<file path="src/rtl/mux_sel_pkg.sv">
// mux_sel_pkg: shared types and constants for the 4-channel mux select arbiter
package mux_sel_pkg;
   typedef enum logic {IDLE, GRANT} state_t;
   localparam int NCH  = 4;
   localparam int SELW = 2;
endpackage

</file>
<file path="src/rtl/rr_pick4.sv">
// rr_pick4: combinational round-robin pick, first set req bit scanning from ptr upward mod 4
// ports: ptr - scan start; req - requests; idx - chosen channel; found - any request set
module rr_pick4
   import mux_sel_pkg::*;
(
   input  logic [SELW-1:0] ptr,
   input  logic [NCH-1:0]  req,
   output logic [SELW-1:0] idx,
   output logic            found
);
   logic [NCH-1:0]  rot;
   logic [SELW-1:0] off;
   always_comb begin
      rot = NCH'({req, req} >> ptr);
      off = '0;
      // descending scan so the lowest rotated bit (closest to ptr) wins
      for (int i = NCH - 1; i >= 0; i--) off = rot[i] ? SELW'(i) : off;
      idx   = ptr + off;
      found = |req;
   end
endmodule

</file>
<file path="src/rtl/mux_sel_arbiter.sv">
// mux_sel_arbiter: round-robin arbiter with min dwell / max hold driving a 4:1 mux select
// ports: clk, rst (sync active-high), en, req[3:0] in; s1/s0 select, gnt one-hot,
//        gnt_valid, done (pulse the cycle after a grant ends) out, all registered
module mux_sel_arbiter
   import mux_sel_pkg::*;
#(
   parameter int DWELL   = 4,
   parameter int MAXHOLD = 16,
   parameter int CW      = 8
) (
   input  logic           clk,
   input  logic           rst,
   input  logic           en,
   input  logic [NCH-1:0] req,
   output logic           s1,
   output logic           s0,
   output logic [NCH-1:0] gnt,
   output logic           gnt_valid,
   output logic           done
);
   state_t          state_q, state_d;
   logic [SELW-1:0] ptr_q, ptr_d, sel_q, sel_d, pick_ptr, pick_idx;
   logic [CW-1:0]   cnt_q, cnt_d;
   logic [NCH-1:0]  gnt_q, gnt_d;
   logic            valid_q, valid_d, done_q, done_d;
   logic            pick_found, rel, start, at_max;

   // during a grant the pick must start past the current owner so release rotates
   assign pick_ptr = (state_q == GRANT) ? sel_q + 1'b1 : ptr_q;

   rr_pick4 u_pick (
      .ptr   (pick_ptr),
      .req   (req),
      .idx   (pick_idx),
      .found (pick_found)
   );

   always_comb begin
      at_max  = cnt_q == CW'(MAXHOLD - 1);
      rel     = (state_q == GRANT) && (!en || at_max || (cnt_q >= CW'(DWELL - 1) && !req[sel_q]));
      start   = en && pick_found && (state_q == IDLE || rel);
      state_d = start ? GRANT : (rel ? IDLE : state_q);
      ptr_d   = rel ? sel_q + 1'b1 : ptr_q;
      sel_d   = start ? pick_idx : sel_q;
      cnt_d   = (start || rel) ? '0 : ((state_q == GRANT && !at_max) ? cnt_q + 1'b1 : cnt_q);
      valid_d = state_d == GRANT;
      gnt_d   = valid_d ? ({{(NCH - 1){1'b0}}, 1'b1} << sel_d) : '0;
      done_d  = rel;
   end

   always_ff @(posedge clk) begin
      if (rst) begin
         state_q <= IDLE;
         ptr_q   <= '0;
         sel_q   <= '0;
         cnt_q   <= '0;
         gnt_q   <= '0;
         valid_q <= 1'b0;
         done_q  <= 1'b0;
      end else begin
         state_q <= state_d;
         ptr_q   <= ptr_d;
         sel_q   <= sel_d;
         cnt_q   <= cnt_d;
         gnt_q   <= gnt_d;
         valid_q <= valid_d;
         done_q  <= done_d;
      end
   end

   assign s1        = sel_q[1];
   assign s0        = sel_q[0];
   assign gnt       = gnt_q;
   assign gnt_valid = valid_q;
   assign done      = done_q;
endmodule

</file>
<file path="config.mk">
export PLATFORM = ihp-sg13g2
export DESIGN_NAME = mux_sel_arbiter
export DESIGN_NICKNAME = d
export VERILOG_FILES = /design/src/rtl/mux_sel_pkg.sv /design/src/rtl/rr_pick4.sv /design/src/rtl/mux_sel_arbiter.sv
export SDC_FILE = /design/constraint.sdc
export NUM_CORES = 1
export LEC_CHECK = 0
export BUFFER_PORTS_ARGS = -buffer_cell sg13g2_buf_2
export CAP_MARGIN = 10
export CORE_MARGIN = 22
export CORE_UTILIZATION = 45
export DETAILED_ROUTE_END_ITERATION = 16
export PLACE_DENSITY = 0.66
export SLEW_MARGIN = 20
export SYNTH_ARGS = -nofsm -noshare
export SYNTH_HDL_FRONTEND = slang
export SYNTH_HIERARCHICAL = 1
export SYNTH_SLANG_ARGS = --single-unit
</file>
<file path="constraint.sdc">
create_clock -name clk -period 3.8 [get_ports clk]
set_input_delay 0.76 -clock clk [delete_from_list [all_inputs] [get_ports clk]]
set_output_delay 0.76 -clock clk [all_outputs]
set_load 0.01 [all_outputs]
</file>
==> impl_metrics.tcl, run 1 <==
set metrics [dict create \
    unrepaired_setup_endpoints_after_global_routing "no" \
    synthCells 122 \
    drv_fanout 0 \
    floorplan.die.width_um 109.0 \
    globalRoute.totalOverflow 0 \
    setup_viol 0 \
    antenna_cells 0 \
    critical_path_peak_fanout 8 \
    min_period_over_period 0.4487 \
    placed_area_um2 2139 \
    yosys_register_bits 18 \
    die_height_um 109.0 \
    cts_num_sinks 18 \
    area.growth.synth_to_final_pct 15.35 \
    power.leakage_nw 126.8 \
    synth_top_flop_cell "sg13g2_dfrbpq_1" \
    routed.top_layer "Metal4" \
    achievable-frequency_mhz 586.5 \
    critPathCaptureType "flop" \
    max_cap_violations 0 \
    finalInstanceArea_um2 2195 \
    worst_slew_pin_slew_ps 386.0 \
    ratio_of_total_power_to_cell_area_nw_per_um2 169.9 \
    synth_top_cells_by_area "sg13g2_dfrbpq_1 (46%), sg13g2_a21oi_1 (5.7%), sg13g2_nor2_1 (5.3%)" \
    dr_total_vias 847 \
    setup_cp_type "input port to flop" \
    wire_length_on_metal3_um 1267 \
    synth_largest_area_cell "sg13g2_dfrbpq_1" \
    groute.usage.overall 0.03760 \
    drv_slew 0 \
    clock-skew-final_ps 6.514 \
    post_drt_via_cell_ratio 5.327 \
    clk_root_buffer_cell "sg13g2_buf_2" \
    synthMostInstantiatedCell "sg13g2_dfrbpq_1" \
    drt_first_pass_iters 4 \
    synth-seq-area-share 0.4633 \
    timing_hold_violations_final 0 \
    crit_path_start "req[3]" \
    min_path_type "flop to flop" \
    synth.cell_area_um2 1903 \
    clk_pin_slew_ps 50 \
    dr_wl_metal4_um 51 \
    wl_um 2958 \
    synth.distinct_cells 30 \
    grt_antenna_before_repair 0 \
    routabilityCongestion 0.4989 \
    route.layer.metal2.wl_um 1639 \
    holdCritStartpoint "ptr_q[0]$_SDFFE_PP0P_" \
    nWellTaps 0 \
    numCtsBuffers 5 \
    dpl.hpwl_um 2382 \
    nNetsFinal 166 \
    synth.cells.most_frequent "sg13g2_dfrbpq_1 (18), sg13g2_inv_1 (15), sg13g2_nor2_1 (14)" \
    grt_start_max_net_pins 9 \
    port-buffer-count 14 \
    timing.setup.tns_ps 0 \
    core-area_um2 4164 \
    tritoncts_clock_tree "built" \
    crit_required_ps 3860 \
    period_needed_ps 1705 \
    post-cts-setup-buffer-count 0 \
    cts.hold.buffers_added 0 \
    worst_skew_pair.late_latency_ps 190 \
    worst-endpoint-arrival_ps 1760 \
    crit-reg2reg-launch "sel_q[0]$_SDFF_PP0_" \
    post_cts_resize_count 0 \
    top_level_ports 15 \
    clockBufferDepth 2 \
    slew_headroom 0.8460 \
    critical_path.startpoint_type "input port" \
    syn-mean-instance-area_um2 15.60 \
    row_count 17 \
    start_util 0.4571 \
    drtIter0Drc 56 \
    max-vdd-ir-drop_uv 1320 \
    drt.antenna.violating_nets 0 \
    run_status "finished clean" \
    drcViolationCount 0 \
    netlist.area_leader.share 0.4633 \
    synth.yosys.warnings 4 \
    grt_pass1_vias 874 \
    detail_route.wl_per_cell_um 18.60 \
    htreeDepth 2 \
    final_layout_size_suffix_gt1_frac 0.1447 \
    grt_pass1_wl_um 4888 \
    die_area_um2 11890 \
]
==> path summary, 6_finish.rpt <==
path,end,slack [ps],cells past startpoint
setup reg to reg,gnt[2]$_SDFF_PP0_,2340,8
hold reg to reg,ptr_q[0]$_SDFFE_PP0P_,300,2
hold / removal,ptr_q[0]$_SDFFE_PP0P_,300,2
setup / recovery,cnt_q[3]$_SDFFE_PP0P_,2090,6
==> where the power goes <==
part	switching, mW	internal, mW
registers	0.00335	0.262
logic	0.0221	0.0166
clock network	0.0409	0.0277
total	0.0664	0.307
==> metrics by stage <==
step	hold slack (ps)	setup slack, ps	std cells	utilization	total power [mW]
after floorplan	265.8	2211	139	-	0.2965
after global placement	284.5	1940	152	0.5137	0.3072
after detailed placement	293.3	1896	152	0.5137	0.3084
after CTS	309.1	2103	159	0.5272	0.3770
after global routing	318.7	2020	159	0.5272	0.3900
final	301.2	2095	159	0.5272	0.3730
==> registers in the layout, summed over array words and instances (netlist names) <==
signal and cells:
sel_q 2, gnt_valid 1, ptr_q 2, cnt_q 8, gnt 4, done 1
==> worst max-delay path, cell delays in order <==
cell             delay [ps]
sg13g2_buf_2             80
sg13g2_inv_1             40
sg13g2_mux4_1           220
sg13g2_a221oi_1         250
sg13g2_o21ai_1          290
sg13g2_nor3_2           130
==> per-layer routing <==
| metal | global-route usage | vias to the layer above |
|---|---|---|
| Metal1 | - | 477 |
| Metal2 | 0.09730 | 356 |
| Metal3 | 0.05830 | 14 |
| Metal4 | 0 | 0 |
| Metal5 | 0 | - |
==> cells in the final DEF (no fill, tap or decap) <==
cell type	Yosys	layout
sg13g2_o21ai_1	8	8
sg13g2_nand4_1	1	1
sg13g2_or2_1	2	2
sg13g2_buf_1	1	1
sg13g2_mux4_1	1	1
sg13g2_nor2_1	14	14
sg13g2_a221oi_1	2	2
sg13g2_xor2_1	3	3
sg13g2_a21o_1	3	3
sg13g2_dfrbpq_1	18	18
sg13g2_or2_2	1	1
sg13g2_and4_1	1	1
sg13g2_a21oi_1	12	12
sg13g2_or3_1	2	2
sg13g2_buf_2	0	19
sg13g2_inv_1	15	17
sg13g2_xnor2_1	5	5
sg13g2_nand2_1	7	7
sg13g2_nor3_1	2	2
sg13g2_nand2b_1	4	4
sg13g2_and3_1	2	2
sg13g2_nand3_1	5	5
sg13g2_and2_1	1	1
sg13g2_mux2_1	3	3
sg13g2_nand2_2	1	1
sg13g2_nor3_2	1	1
sg13g2_a22oi_1	1	1
sg13g2_tiehi	1	18
sg13g2_nor2b_1	3	3
sg13g2_nor4_2	1	1
==> area by class of cell <==
| type | instances | area (µm²) |
|---|---|---|
| fillers | 261 | 1969 |
| flip-flops and latches | 18 | 881.8 |
| inverters | 15 | 81.65 |
| clock inverters | 2 | 10.89 |
| repair buffers | 15 | 134.3 |
| tie cells | 18 | 130.6 |
| clock buffers | 5 | 45.36 |
| multi-input cells | 86 | 910.8 |
==> logic make-up (layout without fill, tap and decap cells) <==
group	count (synthesis)	count (layout)	synth area share
simple gates	48	48	0.2326
compound gates	26	26	0.1363
flops	18	18	0.4633
buf+inv	17	37	0.05434
xor+xnor	8	8	0.06101
mux	4	4	0.04862
other cells	1	18	0.003813
Power figures use the tool's default switching activity.
==> run 2, diff against run 1 <==
Clock period 3.8 ns to 1.8 ns, I/O delays scaled along.
==> run 2 against run 1 <==
  * Die area did not move
  * Register-to-register slack got worse by 2000 ps
  * Cell count unchanged
  * Sequential power is 110% higher
  * Power grew 110%
  * Core utilization unchanged
  * First-iteration DRC count unchanged
  * Critical path type is now flop to flop
  * Highest routed layer unchanged
==> impl_metrics.tcl, run 2 (synthesis results as in run 1) <==
set metrics [dict create \
    run_status "finished clean" \
    core-area_um2 4164 \
    critical_path.startpoint_type "flop" \
    worst-endpoint-arrival_ps 1520 \
    slew_headroom 0.8460 \
    worst_slack_ps 336.2 \
    drt_first_pass_iters 4 \
    largest_register "cnt_q" \
    routabilityCongestion 0.4989 \
    drcViolationCount 0 \
    hold_ws_ps 301.2 \
    grt_start_max_net_pins 9 \
    grt_pass1_wl_um 4888 \
    path_cells "xnor2_1 > a21oi_1 > inv_1 > mux2_1 > a22oi_1 > nand3_1 > mux2_1 > nor3_1" \
    max_cap_violations 0 \
    worst_slew_pin_slew_ps 386.0 \
    die_area_um2 11890 \
    clock-skew-final_ps 6.514 \
    cp_top_family "multiplexers" \
    detail_route.wl_per_cell_um 18.60 \
    drt.antenna.violating_nets 0 \
    final_common_cell "sg13g2_buf_2" \
    fillerInstances 260 \
    achievable-frequency_mhz 683.2 \
    dpl.hpwl_um 2382 \
    clk_pin_slew_ps 60 \
    seq_power_share 0.712 \
    p_int_mw 0.6471 \
    period_needed_ps 1464 \
    route.layer.metal2.wl_um 1637 \
    dr_wl_metal4_um 51 \
    area.growth.synth_to_final_pct 15.35 \
    setup_viol 0 \
    tritoncts_clock_tree "built" \
    critPathCaptureType "flop" \
    min_path_type "flop to flop" \
    clockBufferDepth 2 \
    antenna_cells 0 \
    worst_skew_pair.late_latency_ps 190 \
    ratio_of_total_power_to_cell_area_nw_per_um2 358.7 \
    drtIter0Drc 56 \
    die_height_um 109.0 \
    nWellTaps 0 \
    grt_antenna_before_repair 0 \
    nNetsFinal 166 \
    max-vdd-ir-drop_uv 2787 \
    post_drt_via_cell_ratio 5.333 \
    cts.hold.buffers_added 0 \
    final_layout_size_suffix_gt1_frac 0.1447 \
    groute.usage.overall 0.03760 \
    finalInstanceArea_um2 2195 \
    critical_path.n_buffers_inverters 1 \
    place_worst_setup_slack_ps 295.5 \
    timing_hold_violations_final 0 \
    grt_pass1_vias 874 \
    globalRoute.totalOverflow 0 \
    drv_slew 0 \
    switching_share 0.1780 \
    placed_area_um2 2139 \
    row_count 17 \
    wire_length_on_metal3_um 1269 \
    max_stage_delay_ps 280 \
    timing.setup.tns_ps 0 \
    crit_required_ps 1860 \
    largest_reg_flops 8 \
    htreeDepth 2 \
    numCtsBuffers 5 \
    dr_total_vias 848 \
    floorplan.die.width_um 109.0 \
    power.leakage_nw 127.2 \
    setup_cp_type "flop to flop" \
    cts_num_sinks 18 \
    post_cts_resize_count 0 \
    p_sw_mw 0.1402 \
    crit_path_top_delay_cell "sg13g2_dfrbpq_1" \
    port-buffer-count 14 \
    mostFrequentLayoutCells "sg13g2_buf_2 (19), sg13g2_dfrbpq_1 (18), sg13g2_tiehi (18), sg13g2_inv_1 (17), sg13g2_nor2_1 (14)" \
    start_util 0.4571 \
    clockPowerShare 0.184 \
    post-cts-setup-buffer-count 0 \
    comb_power_share 0.104 \
    critical-path-top-cell-by-count "sg13g2_mux2_1" \
    critical_path_peak_fanout 6 \
    top_level_ports 15 \
    clk_root_buffer_cell "sg13g2_buf_2" \
    wl_um 2958 \
    drv_fanout 0 \
    min_period_over_period 0.8132 \
    unrepaired_setup_endpoints_after_global_routing "no" \
]
[run 2: worst reg2reg max path, stage by stage, from the launching register on]
cell and delay, ps:
sg13g2_dfrbpq_1 280, sg13g2_xnor2_1 140, sg13g2_a21oi_1 160, sg13g2_inv_1 80
sg13g2_mux2_1 170, sg13g2_a22oi_1 140, sg13g2_nand3_1 110, sg13g2_mux2_1 150
sg13g2_nor3_1 100
[run 2: layout make-up]
class | instances | area, µm² | area share
tie | 18 | 130.6 | 0.05950
clock buffer | 5 | 45.36 | 0.02066
sequential | 18 | 881.8 | 0.4017
inverter | 15 | 81.65 | 0.03719
clock inverter | 2 | 10.89 | 0.004959
multi-input combinational | 86 | 910.8 | 0.4149
timing repair buffer | 15 | 134.3 | 0.06116
[run 2: path summary, 6_finish.rpt]
path / start / endpoint / slack, ps / depth (start not counted)
max: sel_q[0]$_SDFF_PP0_ / gnt[2]$_SDFF_PP0_ / 340 / 8
max reg2reg: sel_q[0]$_SDFF_PP0_ / gnt[2]$_SDFF_PP0_ / 340 / 8
min: ptr_q[0]$_SDFFE_PP0P_ / ptr_q[0]$_SDFFE_PP0P_ / 300 / 2
min reg2reg: ptr_q[0]$_SDFFE_PP0P_ / ptr_q[0]$_SDFFE_PP0P_ / 300 / 2
[run 2: routing by layer]
metal	GRT usage	vias up	share of wire
Metal1	-	477	-
Metal2	0.09730	357	0.55
Metal3	0.05830	14	0.43
Metal4	0	0	0.017
Metal5	0	-	0
[run 2: power groups by stage]
stage	registers (mW)	clock network, mW	logic [mW]
finish	0.561	0.145	0.0816
global route	0.560	0.172	0.0912
CTS	0.560	0.154	0.0816
detailed placement	0.570	0	0.0815
global placement	0.569	0	0.0792
floorplan	0.569	0	0.0564
[run 2: per-stage QoR]
step           cells  utilization  total power, mW
6_report         159       0.5272           0.7874
5_1_grt          159       0.5272           0.8233
4_1_cts          159       0.5272           0.7960
3_5_place_dp     152       0.5137           0.6511
3_3_place_gp     152       0.5137           0.6485
2_1_floorplan    139            -           0.6258
==> run 3, diff against run 2 <==
Settings changed: PLACE_DENSITY 0.66 to 0.68.
Clock period 1.8 ns to 1.25 ns, I/O delays scaled along.
==> run 3 against run 2 <==
  * The flow now finishes with violations (setup timing)
  * First-iteration DRC count down 7.1%
  * Sequential share of layout area down 3.2 points
  * Critical path depth stayed put
  * Clock skew is 0.81 ps lower
  * Via count grew 13%
  * Maximum frequency grew 16%
  * Die area unchanged
  * Sequential cell count unchanged
  * Hold slack got worse by 43 ps
  * Core utilization increased by 4.9 points
  * Combinational power increased by 86%
  * Largest cell class unchanged
==> impl_metrics.tcl, run 3 (synthesis results as in run 1) <==
set metrics [dict create \
    row_count 17 \
    cts.hold.buffers_added 0 \
    fillerInstances 239 \
    rrSetupSlack_ps -10 \
    grt_start_max_net_pins 9 \
    floorplan.die.width_um 109.0 \
    min_to "sel_q[0]$_SDFF_PP0_" \
    htreeDepth 2 \
    min_path_type "input port to flop" \
    max-vdd-ir-drop_uv 3913 \
    grt_pass1_vias 972 \
    drv_slew 0 \
    timing.rr.end "gnt[1]$_SDFF_PP0_" \
    wl_um 3391 \
    dpl.hpwl_um 2698 \
    run_status "complete, but fails checks" \
    power.leakage_nw 117.3 \
    period_needed_ps 1265 \
    groute.usage.overall 0.04225 \
    post_drt_via_cell_ratio 5.246 \
    grt_antenna_before_repair 0 \
    critPathCaptureType "flop" \
    largest_reg_flops 8 \
    min_period_over_period 1.012 \
    worst_slew_pin_slew_ps 248.2 \
    whs_path_depth 2 \
    nNetsFinal 189 \
    drtIter0Drc 52 \
    routabilityCongestion 0.5162 \
    drt_first_pass_iters 4 \
    final_util 0.5765 \
    slew_headroom 0.9010 \
    clockBufferDepth 2 \
    cts_num_sinks 18 \
    antenna_cells 0 \
    clock-skew-final_ps 5.705 \
    grt_pass1_wl_um 5594 \
    worstRegToRegCells 8 \
    top_level_ports 15 \
    crit_path_start "sel_q[0]$_SDFF_PP0_" \
    clk_pin_slew_ps 60 \
    place_worst_setup_slack_ps -71.87 \
    setup_cp_type "flop to flop" \
    path_cells "xnor2_1 > a21oi_2 > inv_1 > mux2_1 > a22oi_1 > or3_1 > mux2_1 > a21oi_1" \
    port-buffer-count 14 \
    numCtsBuffers 5 \
    globalRoute.totalOverflow 0 \
    dr_total_vias 960 \
    worst_slack_ps -14.66 \
    ratio_of_total_power_to_cell_area_nw_per_um2 488.9 \
    mostFrequentLayoutCells "sg13g2_buf_2 (22), sg13g2_buf_1 (22), sg13g2_tiehi (18), sg13g2_inv_1 (17), sg13g2_dfrbpq_1 (15)" \
    timing_hold_violations_final 0 \
    holdCritStartpoint "rst" \
    area.growth.synth_to_final_pct 26.12 \
    drt.antenna.violating_nets 0 \
    unrepaired_setup_endpoints_after_global_routing "yes" \
    drv_fanout 0 \
    failing_checks "setup timing" \
    achievable-frequency_mhz 790.7 \
    core-area_um2 4164 \
    critical_path_peak_fanout 4 \
    critical-path-top-cell-by-count "sg13g2_mux2_1" \
    crit-reg2reg-launch "sel_q[0]$_SDFF_PP0_" \
    worst_skew_pair.late_latency_ps 190 \
    worst-endpoint-arrival_ps 1320 \
    crit_path_top_delay_cell "sg13g2_dfrbpq_2" \
    setup_viol 5 \
    die_area_um2 11890 \
    start_util 0.4571 \
    crit_required_ps 1310 \
    largest_register "cnt_q" \
    clk_root_buffer_cell "sg13g2_buf_2" \
    max_stage_delay_ps 200 \
    detail_route.wl_per_cell_um 18.53 \
    final_layout_size_suffix_gt1_frac 0.1803 \
    max_cap_violations 0 \
    die_height_um 109.0 \
    nWellTaps 0 \
    critical_path.startpoint_type "flop" \
    drcViolationCount 0 \
    tritoncts_clock_tree "built" \
]
==> run 3: cell types whose count changed in the layout (fill, tap and decap cells not counted), moves of 3 or more <==
cell,before,now
sg13g2_dfrbpq_1,18,15
sg13g2_buf_2,19,22
sg13g2_dfrbpq_2,0,3
sg13g2_a21oi_2,0,3
sg13g2_buf_1,1,22
sg13g2_a21oi_1,12,9
==> run 3: final cells by class <==
type	count	area [µm²]	area share
repair buffers	38	306.6	0.1277
flip-flops and latches	18	887.2	0.3696
multi-input cells	86	930.8	0.3878
tie cells	18	130.6	0.05442
inverters	15	81.65	0.03401
clock inverters	2	10.89	0.004535
clock buffers	6	52.62	0.02192
==> run 3: through the flow <==
stage / power (mW) / instances / hold slack, ps / area [µm²] / TNS [ps]
2_1_floorplan: 0.9022 / 139 / 265.8 / 2030 / -9.609
3_3_place_gp: 0.9500 / 168 / 281.2 / 2259 / 0
3_5_place_dp: 0.9543 / 168 / 290.9 / 2259 / -237.6
4_1_cts: 1.173 / 179 / 240.1 / 2353 / -13.77
5_1_grt: 1.227 / 183 / 240.5 / 2400 / -1307
6_report: 1.174 / 183 / 257.8 / 2400 / -44.33
==> run 3: repair_timing <==
item,CTS,global route
setup buffers,3,4
endpoints found under the setup margin,5,18
pin swaps,3,10
gates resized for setup,2,5
==> run 3: worst max-delay path by stage <==
stage,endpoint,slack (ps),cells after the start
5_1_grt,gnt[1]$_SDFF_PP0_,-130,8
2_1_floorplan,gnt[2]$_SDFF_PP0_,-10,8
3_5_place_dp,sel_q[0]$_SDFF_PP0_,-70,7
6_report,gnt[1]$_SDFF_PP0_,-10,8
4_1_cts,sel_q[0]$_SDFF_PP0_,-10,7
3_3_place_gp,sel_q[0]$_SDFF_PP0_,3,7
==> run 3: critical path, delay by kind of cell (launching register included) <==
family,cells,cell delay [ps]
simple gates,1,170
buf+inv,1,70
xor+xnor,1,110
compound gates,3,310
mux,2,270
flops,1,200
==> run 3: metal layers <==
metal / vias up / track usage / wire [µm]
Metal5: - / 0 / 0
Metal3: 17 / 0.06098 / 1380
Metal2: 420 / 0.1155 / 1961
Metal1: 523 / - / -
Metal4: 0 / 0 / 49
==> run 3: power breakdown <==
part | internal, mW | total, mW | switching (mW)
registers | 0.799 | 0.805 | 0.00674
clock network | 0.0931 | 0.216 | 0.123
logic | 0.0685 | 0.152 | 0.0837
total | 0.960 | 1.17 | 0.213
